<file path="src/rtl/data_mem_arb_pkg.sv">
// Shared types and constants for the Data_mem arbiter.
// State encoding, port indices and default widths.
package data_mem_arb_pkg;

  typedef enum logic [1:0] {
    IDLE  = 2'd0,
    ISSUE = 2'd1,
    WAIT  = 2'd2
  } state_e;

  localparam logic PORT_CPU = 1'b0;
  localparam logic PORT_DBG = 1'b1;

  localparam int unsigned DEF_ADDR_W = 32;
  localparam int unsigned DEF_DATA_W = 32;
  localparam int unsigned DEF_RD_LAT = 1;

  // Width of a down-counter that must hold the value lat.
  function automatic int unsigned cnt_width(input int unsigned lat);
    return $clog2(lat + 1);
  endfunction

endpackage

</file>
<file path="src/rtl/data_mem_arbiter_rr_arbiter_2.sv">
// Two-requester pick with last-granted pointer (round-robin).
// DATA_MEM_ARB_PRIO_EN selects fixed priority with port 0 winning.
module rr_arbiter_2
  import data_mem_arb_pkg::*;
(
  input  logic       clk_i,
  input  logic       rst_ni,
  input  logic [1:0] req_i,
  input  logic       upd_i,
  input  logic       upd_idx_i,
  output logic       win_o
);

`ifdef DATA_MEM_ARB_PRIO_EN

  logic unused_prio;
  assign unused_prio = ^{clk_i, rst_ni, upd_i, upd_idx_i, req_i[1]};

  // port 0 wins whenever it asks
  always_comb begin
    win_o = req_i[PORT_CPU] ? PORT_CPU : PORT_DBG;
  end

`else

  logic last_q;
  logic last_d;

  // remember which port was issued most recently
  always_comb begin
    last_d = last_q;
    if (upd_i) last_d = upd_idx_i;
  end

  // pointer register, starts on port 1 so port 0 wins the first tie
  always_ff @(posedge clk_i or negedge rst_ni) begin
    if (!rst_ni) last_q <= PORT_DBG;
    else         last_q <= last_d;
  end

  // on a tie the port that was not served last goes next
  always_comb begin
    win_o = PORT_CPU;
    unique case (req_i)
      2'b11:   win_o = ~last_q;
      2'b10:   win_o = PORT_DBG;
      default: win_o = PORT_CPU;
    endcase
  end

`endif

endmodule

</file>
<file path="src/rtl/data_mem_arbiter.sv">
// Shares single-ported Data_mem between CPU (port 0) and DBG (port 1).
// Define DATA_MEM_ARB_PRIO_EN for fixed priority instead of round-robin.
module data_mem_arbiter
  import data_mem_arb_pkg::*;
#(
  parameter int unsigned ADDR_WIDTH = DEF_ADDR_W,
  parameter int unsigned DATA_WIDTH = DEF_DATA_W,
  parameter int unsigned RD_LATENCY = DEF_RD_LAT
) (
  input  logic                  Clk,
  input  logic                  Rst_n,
  input  logic                  Req_0,
  input  logic                  Req_1,
  input  logic                  We_0,
  input  logic                  We_1,
  input  logic [ADDR_WIDTH-1:0] Addr_0,
  input  logic [ADDR_WIDTH-1:0] Addr_1,
  input  logic [DATA_WIDTH-1:0] Wdata_0,
  input  logic [DATA_WIDTH-1:0] Wdata_1,
  output logic                  Gnt_0,
  output logic                  Gnt_1,
  output logic                  Rvalid_0,
  output logic                  Rvalid_1,
  output logic [DATA_WIDTH-1:0] Rdata_0,
  output logic [DATA_WIDTH-1:0] Rdata_1,
  output logic [ADDR_WIDTH-1:0] Mem_address,
  output logic [DATA_WIDTH-1:0] Mem_data_in,
  output logic                  Mem_we,
  output logic                  Mem_re,
  input  logic [DATA_WIDTH-1:0] Mem_data_out
);

  localparam int unsigned CW = cnt_width(RD_LATENCY);

  state_e                state_q;
  logic                  owner_q;
  logic [CW-1:0]         cnt_q;
  logic                  gnt0_q;
  logic                  gnt1_q;
  logic                  rv0_q;
  logic                  rv1_q;
  logic [DATA_WIDTH-1:0] rdata0_q;
  logic [DATA_WIDTH-1:0] rdata1_q;
  logic [ADDR_WIDTH-1:0] addr_q;
  logic [DATA_WIDTH-1:0] wdata_q;
  logic                  mwe_q;
  logic                  mre_q;

  logic                  win;
  logic                  sel_we;
  logic [ADDR_WIDTH-1:0] sel_addr;
  logic [DATA_WIDTH-1:0] sel_wdata;

  rr_arbiter_2 u_arb (
    .clk_i     (Clk),
    .rst_ni    (Rst_n),
    .req_i     ({Req_1, Req_0}),
    .upd_i     (state_q == ISSUE),
    .upd_idx_i (owner_q),
    .win_o     (win)
  );

  // steer the winning port's command towards the latches
  always_comb begin
    sel_we    = We_0;
    sel_addr  = Addr_0;
    sel_wdata = Wdata_0;
    if (win == PORT_DBG) begin
      sel_we    = We_1;
      sel_addr  = Addr_1;
      sel_wdata = Wdata_1;
    end
  end

  // request/issue/wait sequencer with registered handshake and memory outputs
  always_ff @(posedge Clk or negedge Rst_n) begin
    if (!Rst_n) begin
      state_q  <= IDLE;
      owner_q  <= PORT_CPU;
      cnt_q    <= '0;
      gnt0_q   <= 1'b0;
      gnt1_q   <= 1'b0;
      rv0_q    <= 1'b0;
      rv1_q    <= 1'b0;
      rdata0_q <= '0;
      rdata1_q <= '0;
      addr_q   <= '0;
      wdata_q  <= '0;
      mwe_q    <= 1'b0;
      mre_q    <= 1'b0;
    end else begin
      gnt0_q <= 1'b0;
      gnt1_q <= 1'b0;
      rv0_q  <= 1'b0;
      rv1_q  <= 1'b0;
      mwe_q  <= 1'b0;
      mre_q  <= 1'b0;
      unique case (state_q)
        IDLE: begin
          if (Req_0 | Req_1) begin
            state_q <= ISSUE;
            owner_q <= win;
            gnt0_q  <= (win == PORT_CPU);
            gnt1_q  <= (win == PORT_DBG);
            mwe_q   <= sel_we;
            mre_q   <= ~sel_we;
            addr_q  <= sel_addr;
            wdata_q <= sel_wdata;
          end
        end
        ISSUE: begin
          if (mwe_q) begin
            state_q <= IDLE;
          end else begin
            state_q <= WAIT;
            cnt_q   <= CW'(RD_LATENCY);
          end
        end
        WAIT: begin
          if (cnt_q == CW'(1)) begin
            state_q <= IDLE;
            if (owner_q == PORT_DBG) begin
              rdata1_q <= Mem_data_out;
              rv1_q    <= 1'b1;
            end else begin
              rdata0_q <= Mem_data_out;
              rv0_q    <= 1'b1;
            end
          end else begin
            cnt_q <= cnt_q - CW'(1);
          end
        end
        default: state_q <= IDLE;
      endcase
    end
  end

  assign Gnt_0       = gnt0_q;
  assign Gnt_1       = gnt1_q;
  assign Rvalid_0    = rv0_q;
  assign Rvalid_1    = rv1_q;
  assign Rdata_0     = rdata0_q;
  assign Rdata_1     = rdata1_q;
  assign Mem_address = addr_q;
  assign Mem_data_in = wdata_q;
  assign Mem_we      = mwe_q;
  assign Mem_re      = mre_q;

endmodule
</file>
<file path="config.mk">
export PLATFORM = asap7
export DESIGN_NAME = data_mem_arbiter
export DESIGN_NICKNAME = d
export VERILOG_FILES = /design/src/rtl/data_mem_arb_pkg.sv /design/src/rtl/data_mem_arbiter_rr_arbiter_2.sv /design/src/rtl/data_mem_arbiter.sv
export SDC_FILE = /design/constraint.sdc
export NUM_CORES = 1
export LEC_CHECK = 0
export BUFFER_PORTS_ARGS = -buffer_cell BUFx2_ASAP7_75t_R
export CAP_MARGIN = 20
export CORE_ASPECT_RATIO = 0.6
export CORE_MARGIN = 1
export CORE_UTILIZATION = 45
export CORNER = WC
export CTS_BUF_LIST = BUFx2_ASAP7_75t_R BUFx4_ASAP7_75t_R BUFx8_ASAP7_75t_R
export CTS_CLUSTER_SIZE = 40
export DETAILED_ROUTE_END_ITERATION = 16
export PLACE_DENSITY_LB_ADDON = 0.3
export SYNTH_ARGS = -nofsm -noshare
export SYNTH_HDL_FRONTEND = slang
export SYNTH_SLANG_ARGS = --single-unit
</file>
<file path="constraint.sdc">
# times in ps, capacitances in fF
create_clock -name Clk -period 320 [get_ports Clk]
set_input_delay 32 -clock Clk [delete_from_list [all_inputs] [get_ports Clk]]
set_output_delay 32 -clock Clk [all_outputs]
set_load 2 [all_outputs]
</file>
======== Word-level counts from Yosys, hierarchy flattened ========
Cells that the tools add are included.
storage, ports and cells
  output and inout bits ................... 134
  register bits ........................... 139
  bits of input ports ..................... 166
  logic and storage cells ................. 59
cells by class
  add/subtract/negate cells ............... 1
  reductions and logical operators ........ 7
  muxes and demuxes ....................... 25
  equal/unequal tests ..................... 7
  bitwise gates (word level) .............. 5
operators by type and width
  operator                                       number
  2-to-1 mux 32 bit                              2
  2-to-1 mux 1 bit                               17
  == test 2 bit, second input constant           3
  2-to-1 mux 2 bit                               3
  inequality test 2 bit, second input constant   3
  one-hot mux 2 bit (3 select lines)             1
  AND reduction 2 bit                            3
  AND reduction 3 bit                            2
  NOT 1 bit                                      4
  one-hot mux 1 bit (2 select lines)             2
  == test 2 x 1 -> 1 bit, second input constant  1
  zero test 2 bit                                1
  nonzero test 2 bit                             1
  bitwise OR 1 bit                               1
  subtractor 1 bit, second input constant        1

======== Longest topological paths before layout ========
Gate-level depths: netlist of run 1.
  word-level depth ........................ 6
  depth in mapped cells ................... 5
  gate-level depth less buffers ........... 4

======== By module ========
Synthesis of run 1 repeated with hierarchy kept, for this count alone.
second synthesis, totals
  cells, all modules ...................... 747
  area, all modules ....................... 102.702 sq um
by module, submodules not included
  module            sequential area each (sq um)  area an instance (sq um)  times used  cells an instance
  data_mem_arbiter  52.313                        101.943                   1           741
  rr_arbiter_2      0.379                         0.758                     1           6

======== Least setup slack after synthesis of run 1 ========
No wires, ideal clock.
  kind .................................... register to register
  start point ............................. register state_q[1]
  end point ............................... register addr_q[0] (netlist: Mem_address[0])
  stages on the path, launching flop included .. 6
  clock period less this slack ............ 357.5 ps
  path buffers ............................ 2
  data arrival time ....................... 322.7 ps
  library setup time ...................... 34.8 ps
  slack ................................... -37.5 ps
  required time ........................... 285.2 ps
  cells stage by stage .................... DFFASRHQNx1 > AND2x4 > AND3x1 > BUFx2 > BUFx2 > AO222x2
on the way
  word-level cells in the longest chain between the ends .. 2
ends and longest elaborated chain
  what                                  line                     RTL
  start, declared                       data_mem_arbiter.sv:35   state_e state_q;
  start signal, assigned                data_mem_arbiter.sv:78   state_q <= IDLE;
  start signal, assigned                data_mem_arbiter.sv:101  state_q <= ISSUE;
  start signal, assigned                data_mem_arbiter.sv:113  state_q <= IDLE;
  zero test 2 bit                       data_mem_arbiter.sv:98   unique case (state_q)
  AND reduction 2 bit (no source line)  n/a
  end signal, assigned                  data_mem_arbiter.sv:107  addr_q <= sel_addr;
  end, declared                         data_mem_arbiter.sv:44   logic [ADDR_WIDTH-1:0] addr_q;
No other way between the ends.
A chain may end at the register's enable or synchronous reset.

======== Final worst setup path of run 1 ========
  start point ............................. register state_q[1]
  end point ............................... register addr_q[18] (netlist: Mem_address[18])
The elaborated chain is that of the path after synthesis.

==> summary.txt, run 1 <==
Critical path
  – CP Capture Type: flip-flop
  – Startpoint types: flip-flop
  – Setup slack, reg-to-reg: -42 ps
  – Top Family by Delay on Critical Path: compound AO/OA/AOI/OAI gates
  – R2R cell count: 4
  – Reg2reg start: state_q[1]$_DFFE_PN0P_
  – CP max stage cell: DFFASRHQNx1
  – Max FO, Critical Path: 34
  – Crit path required time: 422 ps
  – WS Path Type: flip-flop to flip-flop
  – Bufs and invs on worst path: 1
  – Arrival time of the worst setup path: 464 ps
  – Max stage delay on crit path: 109 ps
  – R2r endpoint: Mem_address[18]$_DFFE_PN0P_
  – Crit path cell chain: AND2x4, OA211x2, BUFx12f, AO222x2

Timing
  – Fin crit period: between 300 and 400 ps
  – Fin crit share: 113%
  – Finish-stage setup viols: 130
  – Final Worst Setup Slack: -41.9 ps
  – Final hold slack: -15.0 ps
  – Rel. slew slack: 62.9%
  – Final Hold Vio Count: 1
  – Worst slew pin tran: 119 ps
  – Final Max Slew Viols: 0
  – RSZ-0062 raised after global routing: yes
  – FMAX: 2760 MHz
  – Worst clock skew: 6.80 ps

Route
  – Drt via density: 6.36
  – DR pass1 iterations: 4
  – Vias: approximately 9,200
  – Iter 0 DRT Violations: 299
  – Routed len/inst: between 2 and 2.5 um
  – DR DRC count: 0
  – Post-route ant nets: 0
  – Detailed Route WL: 3100 um

Yosys
  – Syn Inst Count: about 530
  – Most frequent cell after synthesis: INVx1
  – Async SR Flop Fraction: 100%
  – Flops & latches, synth: around 140
  – Syn. warnings: 1
  – Yosys top cell by area: DFFASRHQNx1
  – Synth cell count leaders: 140 x INVx1, 139 x DFFASRHQNx1, 65 x AO21x1
  – Seq/Total Area, Yosys: approximately 61%
  – Avg Inst Size Synth: 0.165 um^2
  – Post-synthesis cell type count: 20
  – Synthesized area: 86.9 um^2
  – Top_reg_cell synth: DFFASRHQNx1
  – Leading post-synthesis cells by cell area: DFFASRHQNx1 61%, AO222x2 13%, INVx1 7.1%, AO21x1 6.5%, AND2x2 6.4%
  – Post-synth top area share: 60.7%

Power
  – Leak pwr: 1550 nW
  – Power per cell area: 14,500 nW/um^2
  – Maximum vdd drop: 5470 uV
  – Tot Pwr: around 2.2 mW

Die
  – Die area: 254 um^2
  – IO Count: 300
  – Initial core utilization: approximately 46%
  – Core area: around 190 um^2
  – Die height: 12.8 um
  – Number of core rows: 39
  – Chip width: between 15 and 20 um

Global routing
  – First-pass GRT wire length: 4080 um
  – Pin count of the biggest net entering global routing: 41
  – GRT Total Usage: 12.7%
  – Total congestion overflow: 0
  – Vias in the first global route: 8,029

Place
  – IO Port Bufs: 299
  – Routability cong.: 0.581
  – Detail Placement HPWL: 1750 um
  – Worst slack, placed: -34.1 ps

CTS
  – CTS Sinks: approximately 140
  – Root Buffer Master: BUFx4
  – CTS Buf Count: 17
  – H-tree lvl count: 4
  – Clock transition at the registers of the reported paths: 24 ps
  – CTS tree: built
  – Max Buffers Root-to-Sink: 2
  – Worst-Skew Late Latency: 113 ps

Flow run
  – Maxcap violations: 0

Min path
  – Hold Crit Depth: 4
  – Hold Path End: Mem_re$_DFF_PN0_
  – Worst Hold Class: primary input to flip-flop
  – Min-delay src: Req_1

Run status
  – Status: complete, but fails checks
  – Failing checks: negative hold slack, negative setup slack

Finish
  – Layout area overhead: 72.3%
  – Share of cells above drive strength 1: about 64%
  – Nets@finish: 1,518
  – Ant diodes: 0
[per-layer routing]
metal  share of wire (%)  GRT usage [%]  wire [um]
M7                     0              0          0
M6                     0              0          0
M5                   5.9           5.03        184
M4                    15           6.69        478
M3                    50           25.2       1550
M2                    29           26.2        885
[through the flow]
step           TNS (ps)  hold WS, ps  cell area [um^2]  utilization, %  std cells
6_report          -3837        -15.0               150            79.5       1443
5_1_grt           -4640        -19.4               150            79.5       1443
4_1_cts           -3185        -45.9               139            73.6       1294
3_5_place_dp      -3405         63.3               117            62.2       1039
3_3_place_gp      -3106         63.3               117            62.2       1039
2_1_floorplan     -2931        -10.8              93.4               -        665
[where the power goes]
group          internal [mW]  leakage (nW)  switching (mW)
Sequential             0.661           317          0.0624
Combinational          0.593          1160           0.533
Clock                  0.172          76.7           0.154
Total                   1.43          1550           0.749
[state kept, by name (all words and copies together) (netlist names), 2 cells and up]
name and flops:
Mem_address 32, Mem_data_in 32, Rdata_0 32, Rdata_1 32, state_q 2
[how the worst max path moves through the flow]
stage                            from                           to  slack [ps]  cells after the start
2_1_floorplan  state_q[1]$_DFFE_PN0P_  Mem_address[23]$_DFFE_PN0P_         -34                      5
3_3_place_gp   state_q[0]$_DFFE_PN0P_  Mem_address[27]$_DFFE_PN0P_         -31                      4
3_5_place_dp   state_q[0]$_DFFE_PN0P_  Mem_address[24]$_DFFE_PN0P_         -34                      4
4_1_cts        state_q[0]$_DFFE_PN0P_      Rdata_1[17]$_DFFE_PN0P_         -31                      5
5_1_grt        state_q[1]$_DFFE_PN0P_  Mem_address[18]$_DFFE_PN0P_         -44                      4
6_report       state_q[1]$_DFFE_PN0P_  Mem_address[18]$_DFFE_PN0P_         -42                      4
[layout make-up]
cell class | count | area [um^2]
multi-input cells | 212 | 24.4
fillers | 748 | 38.5
tie cells | 139 | 6.08
clock buffers | 20 | 3.43
clock inverters | 12 | 0.860
inverters | 142 | 6.31
repair buffers | 701 | 53.6
well taps | 78 | 2.27
flip-flops and latches | 139 | 52.7
[repair_timing]
| item | in CTS | in global routing |
|---|---|---|
| endpoints found under the hold margin | 170 | 79 |
| pin swaps | 4 | 7 |
| gates cloned | 4 | 2 |
| setup buffers | 4 | 1 |
| endpoints found under the setup margin | 129 | 132 |
| hold buffers | 216 | 146 |
[logic make-up (layout without fill, tap and decap cells)]
logic type | after synthesis | count (layout) | synth area share, %
AO/OA/AOI/OAI | 136 | 136 | 20.3
buffers and inverters | 175 | 875 | 11.2
AND/OR/NAND/NOR | 76 | 76 | 7.76
other | 1 | 139 | 0.0504
flip-flops | 139 | 139 | 60.7
[cells in the final DEF, fill, tap and decap left out, drive strengths merged]
master	synthesis	layout
AND2	65	65
AND3	3	3
AO21	65	65
AO222	64	64
BUF	33	721
DFFASRHQN	139	139
INV	142	154
NAND2	1	1
NOR2	2	2
OA21	3	3
OA211	2	2
OAI21	2	2
OR2	2	2
OR3	1	1
OR4	2	2
TIEHI	1	139
[worst min-delay path, delay by kind of cell]
family	cells	cell delay, ps
AOI/OAI and AO/OA	2	42
buffers and inverters	1	32
and+or+nand+nor	1	15
Note: power is estimated with default switching activity, not from simulation.
==> inputs of run 2 (changes only) <==
==> constraint.sdc (replaced) <==
# times in ps, capacitances in fF
create_clock -name Clk -period 320 [get_ports Clk]
set_input_delay 48 -clock Clk [delete_from_list [all_inputs] [get_ports Clk]]
set_output_delay 48 -clock Clk [all_outputs]
set_load 2 [all_outputs]
==> summary.txt, run 2 (synthesized netlist as in run 1, its figures left out) <==
Run status
  – Failing checks: negative setup slack
  – Status: complete, but fails checks

Die
  – Number of core rows: 39
  – Initial core utilization: 46.1%
  – Die height: 12.8 um
  – Core area: ~190 um^2
  – IO Count: 300
  – Die area: approximately 250 um^2
  – Chip width: 19.9 um

Place
  – Placed cell area: 117 um^2
  – Placed Cells: between 1,000 and 1,500
  – Detail Placement HPWL: 1730 um
  – Worst slack, placed: -27.7 ps
  – Routability cong.: roughly 0.58
  – IO Port Bufs: roughly 300

CTS
  – CTS Buf Count: 17
  – H-tree lvl count: 4
  – CTS tree: built
  – CTS Sinks: 139
  – Max Buffers Root-to-Sink: 2
  – Worst-Skew Late Latency: 115 ps
  – Clock transition at the registers of the reported paths: 26 ps
  – Root Buffer Master: BUFx4

Global routing
  – GRT Total Usage: 12.3%
  – Pin count of the biggest net entering global routing: 38
  – Total congestion overflow: 0
  – Vias in the first global route: 7,837
  – First-pass GRT wire length: approximately 4000 um

Power
  – Leak pwr: roughly 1700 nW
  – Power per cell area: 15,300 nW/um^2
  – Tot Pwr: 2.37 mW
  – Maximum vdd drop: 6360 uV

Finish
  – Layout area overhead: 78.5%
  – Post-route insts no fill: 1,479
  – Share of cells above drive strength 1: 65.1%
  – Most common cell after layout, fill and taps aside: BUFx2
  – Ant diodes: 0
  – Filler cell count: 682
  – Nets@finish: between 1,500 and 2,000
  – Final Cell Area: 155 um^2
  – Most frequent cells in the layout: 575 x BUFx2, 139 x DFFASRHQNx1, 139 x TIEHIx1

Timing
  – Fin crit share: 114%
  – Fin crit period: ~370 ps
  – Worst slew pin tran: approximately 250 ps
  – RSZ-0062 raised after global routing: yes
  – Finish-stage setup viols: 140
  – Final Hold Vio Count: 0
  – Worst clock skew: between 7 and 8 ps
  – Final Max Slew Viols: 0
  – Rel. slew slack: 23.1%
  – Final Worst Setup Slack: -46.1 ps
  – FMAX: ~2700 MHz

Route
  – Detailed Route WL: 3240 um
  – Iter 0 DRT Violations: around 220
  – DR pass1 iterations: 4
  – DR DRC count: 0
  – Vias: 9,394
  – Routed len/inst: approximately 2.2 um
  – Drt via density: 6.35
  – Post-route ant nets: 0

Critical path
  – Max FO, Critical Path: 21
  – Arrival time of the worst setup path: 449 ps
  – CP Capture Type: flip-flop
  – Startpoint types: flip-flop
  – Crit path required time: 403 ps
  – WS Path Type: flip-flop to flip-flop

Min path
  – Worst Hold Class: primary input to flip-flop

Flow run
  – Maxcap violations: 0
[run 2: path summary, 6_finish.rpt]
check                                         from                          end  slack [ps]  cells after the start
setup / recovery            state_q[0]$_DFFE_PN0P_  Mem_address[20]$_DFFE_PN0P_         -46                      5
hold / removal                    Mem_data_out[29]      Rdata_1[29]$_DFFE_PN0P_          14                      4
setup reg to reg            state_q[0]$_DFFE_PN0P_  Mem_address[20]$_DFFE_PN0P_         -46                      5
hold reg to reg            Rdata_1[15]$_DFFE_PN0P_      Rdata_1[15]$_DFFE_PN0P_         107                      2
max in group asynchronous                    Rst_n     u_arb.last_q$_DFFE_PN1P_         134                      4
min in group asynchronous                    Rst_n      Rdata_1[20]$_DFFE_PN0P_          14                      4
[run 2: what timing repair did]
item | CTS | global route
cloned | 1 | 6
setup buffers | 1 | 74
gates resized for setup | 8 | 157
pin swaps | 2 | 10
hold buffers | 216 | 111
endpoints found under the hold margin | 165 | 56
setup endpoints to repair | 129 | 257
[run 2: critical path, cell delays in order, from the launching register on]
cell and delay (ps):
DFFASRHQNx1 111, AND2x4 45, BUFx2 30, OAI21x1 32, BUFx6f 61, AO222x2 49
[run 2: stage by stage]
stage,setup TNS (ps),util (%),hold slack [ps]
2_1_floorplan,-2931,-,5.16
3_3_place_gp,-2246,62.2,79.7
4_1_cts,-3001,73.1,-30.7
3_5_place_dp,-2214,62.2,79.0
5_1_grt,-5683,82.4,6.85
6_report,-3839,82.4,13.8
[run 2: power by group]
part           leakage, nW  internal (mW)  total, mW  switching, mW
logic                 1320          0.736       1.31          0.573
registers              317          0.661      0.728         0.0666
clock network         76.5          0.161      0.330          0.169
total                 1720           1.56       2.37          0.808
[run 2: area by class of cell]
class                      count  area [um^2]  share of cell area, %
sequential                   139         52.7                   34.0
tie                          139         6.08                   3.92
timing repair buffer         737         58.9                   38.0
clock inverter                14         1.18                  0.762
clock buffer                  18         3.08                   1.98
inverter                     142         6.31                   4.07
tap                           78         2.27                   1.47
multi-input combinational    212         24.5                   15.8
[run 2: per-layer routing]
layer	wire length, um	track usage [%]
M3	1630	23.7
M5	180	4.70
M7	0	0
M2	924	26.5
M4	504	6.09
M6	0	0
==> inputs of run 3 (changes only) <==
ABC_AREA = 1   (was default)
==> summary.txt, run 3 <==
Timing
  – Final hold slack: 9.89 ps
  – RSZ-0062 raised after global routing: yes
  – Fin crit period: 349 ps
  – Final Hold Vio Count: 0
  – Final Worst Setup Slack: -28.7 ps
  – Worst clock skew: 7.11 ps
  – Rel. slew slack: 57.1%
  – Worst slew pin tran: 137 ps
  – Fin crit share: 109%
  – FMAX: 2870 MHz
  – Final Max Slew Viols: 0
  – Finish-stage setup viols: 132

Finish
  – Filler cell count: about 1,100
  – Post-route insts no fill: ~1,900
  – Layout area overhead: 63.0%
  – Nets@finish: 1,970
  – Most common cell after layout, fill and taps aside: BUFx2
  – Share of cells above drive strength 1: 47.8%
  – Most frequent cells in the layout: 537 x BUFx2, 223 x INVx1, 196 x OAI21x1
  – Ant diodes: 0
  – Final Cell Area: 195 um^2

CTS
  – Clock transition at the registers of the reported paths: 27 ps
  – Worst-Skew Late Latency: 116 ps
  – H-tree lvl count: 4
  – Max Buffers Root-to-Sink: 2
  – CTS Sinks: ~140
  – Root Buffer Master: BUFx4
  – CTS tree: built
  – CTS Buf Count: 17

Route
  – DR pass1 iterations: 4
  – Vias: ~12,000
  – Routed len/inst: 1.91 um
  – Post-route ant nets: 0
  – Iter 0 DRT Violations: about 210
  – Detailed Route WL: about 3700 um
  – DR DRC count: 0
  – Drt via density: 6.03

Min path
  – Worst Hold Class: primary input to asynchronous set/reset pin

Yosys
  – Seq/Total Area, Yosys: 44.1%
  – Synth cell count leaders: 299 x INVx1, 196 x OAI21x1, 139 x DFFASRHQNx1
  – Post-synth top area share: 44.1%
  – Avg Inst Size Synth: 0.124 um^2
  – Async SR Flop Fraction: 100%
  – Flops & latches, synth: 139
  – Syn. warnings: 1
  – Post-synthesis cell type count: 18
  – Leading post-synthesis cells by cell area: DFFASRHQNx1 44%, OAI21x1 19%, INVx1 11%, NOR2x1 9.7%, AOI21x1 6.2%
  – Synthesized area: 119 um^2
  – Most frequent cell after synthesis: INVx1
  – Yosys top cell by area: DFFASRHQNx1
  – Top_reg_cell synth: DFFASRHQNx1
  – Syn Inst Count: 963

Critical path
  – Arrival time of the worst setup path: approximately 430 ps
  – CP max stage cell: DFFASRHQNx1
  – CP Capture Type: flip-flop
  – Crit path cell chain: INVx1, NOR2x1, NAND2x1, BUFx6f, NOR2x2, INVx4, BUFx12f, OAI21x1
  – R2R cell count: 8
  – WS Path Type: flip-flop to flip-flop
  – Max stage delay on crit path: 88 ps
  – Startpoint types: flip-flop
  – Crit path required time: 402 ps
  – Max FO, Critical Path: 8

Die
  – IO Count: 300
  – Chip width: roughly 23 um
  – Number of core rows: 46
  – Die height: 14.6 um
  – Core area: 260 um^2
  – Initial core utilization: between 40% and 50%
  – Die area: 337 um^2

Place
  – Detail Placement HPWL: about 2200 um
  – Placed Cells: 1,504
  – IO Port Bufs: 299
  – Routability cong.: 0.573
  – Placed cell area: between 150 and 200 um^2

Run status
  – Status: complete, but fails checks
  – Failing checks: negative setup slack

Power
  – Switching pwr: 1.24 mW
  – Power per cell area: 15,600 nW/um^2
  – Tot Pwr: 3.04 mW
  – Int Pwr: 1.80 mW
  – Leak pwr: 2130 nW
  – Sequential share of power: 25.2%
  – Sw frac: 40.7%
  – Combinational share of power: 63.8%
  – Maximum vdd drop: slightly below 8000 uV
  – Clock share of power: 10.9%

Flow run
  – Maxcap violations: 0

Global routing
  – First-pass GRT wire length: 5290 um
  – Total congestion overflow: 0
  – GRT Total Usage: 12.3%
  – Vias in the first global route: 10,800
  – Pin count of the biggest net entering global routing: 43
## run 3: routing by layer
layer | GRT usage (%) | wire length, um
M5 | 3.84 | 179
M3 | 24.3 | 1820
M2 | 27.8 | 1180
M6 | 0 | 0
M7 | 0 | 0
M4 | 4.37 | 474
## run 3: power by group through the flow
stage                     sequential [mW]  clock, mW  combinational [mW]
after global routing                0.777      0.349                2.02
final                               0.768      0.333                1.94
after floorplan                     0.742          0                1.01
after detailed placement            0.751          0                1.36
after CTS                           0.760      0.332                1.65
after global placement              0.748          0                1.35
## run 3: worst max-delay path: cells and delay by family (launching register included)
kind / cells / cell delay [ps]
DFF: 1 / 88
buffers and inverters: 4 / 124
AOI/OAI and AO/OA: 1 / 24
and+or+nand+nor: 3 / 74
## run 3: cell families (layout without fill, tap and decap cells)
logic type | count (synthesis) | after routing | synth area share [%]
and+or+nand+nor | 207 | 207 | 15.2
AOI/OAI and AO/OA | 261 | 261 | 25.4
buffers and inverters | 355 | 1071 | 15.2
DFF | 139 | 139 | 44.1
other | 1 | 139 | 0.0366
## run 3: final cells by class
type / instances / area (um^2) / share of cell area, %
Tap cell: 92 / 2.68 / 1.38
Sequential cell: 139 / 52.7 / 27.1
Clock buffer: 21 / 3.50 / 1.80
Multi-Input combinational cell: 468 / 49.6 / 25.5
Inverter: 302 / 14.5 / 7.46
Tie cell: 139 / 6.08 / 3.12
Clock inverter: 11 / 0.831 / 0.427
Timing Repair Buffer: 736 / 64.6 / 33.2
Timing Repair inverter: 1 / 0.102 / 0.0524
## run 3: path summary, 6_finish.rpt
kind,start,to,slack [ps]
worst max-delay path,state_q[0]$_DFFE_PN0P_,Rdata_0[21]$_DFFE_PN0P_,-29
worst min-delay path,Rst_n,Rdata_0[21]$_DFFE_PN0P_,10
worst max register to register,state_q[0]$_DFFE_PN0P_,Rdata_0[21]$_DFFE_PN0P_,-29
worst min register to register,Rdata_1[29]$_DFFE_PN0P_,Rdata_1[29]$_DFFE_PN0P_,101
max in group asynchronous,Rst_n,u_arb.last_q$_DFFE_PN1P_,211
min in group Clk,Wdata_0[27],Mem_data_in[27]$_DFFE_PN0P_,11
## run 3: what timing repair did
action / CTS / global route
pin swaps: 15 / 7
endpoints found under the setup margin: 236 / 266
cloned: 9 / 1
hold buffers: 203 / 0
setup buffers: 83 / 77
hold endpoints to repair: 172 / 0
## run 3: per-stage QoR
step | util [%] | setup WS (ps) | setup TNS (ps)
after global routing | 74.8 | -41.9 | -4728
final | 74.8 | -28.7 | -2474
after floorplan | - | -21.8 | -2039
after global placement | 58.8 | -27.5 | -2574
after CTS | 70.6 | -25.1 | -2332
after detailed placement | 58.8 | -34.6 | -2858
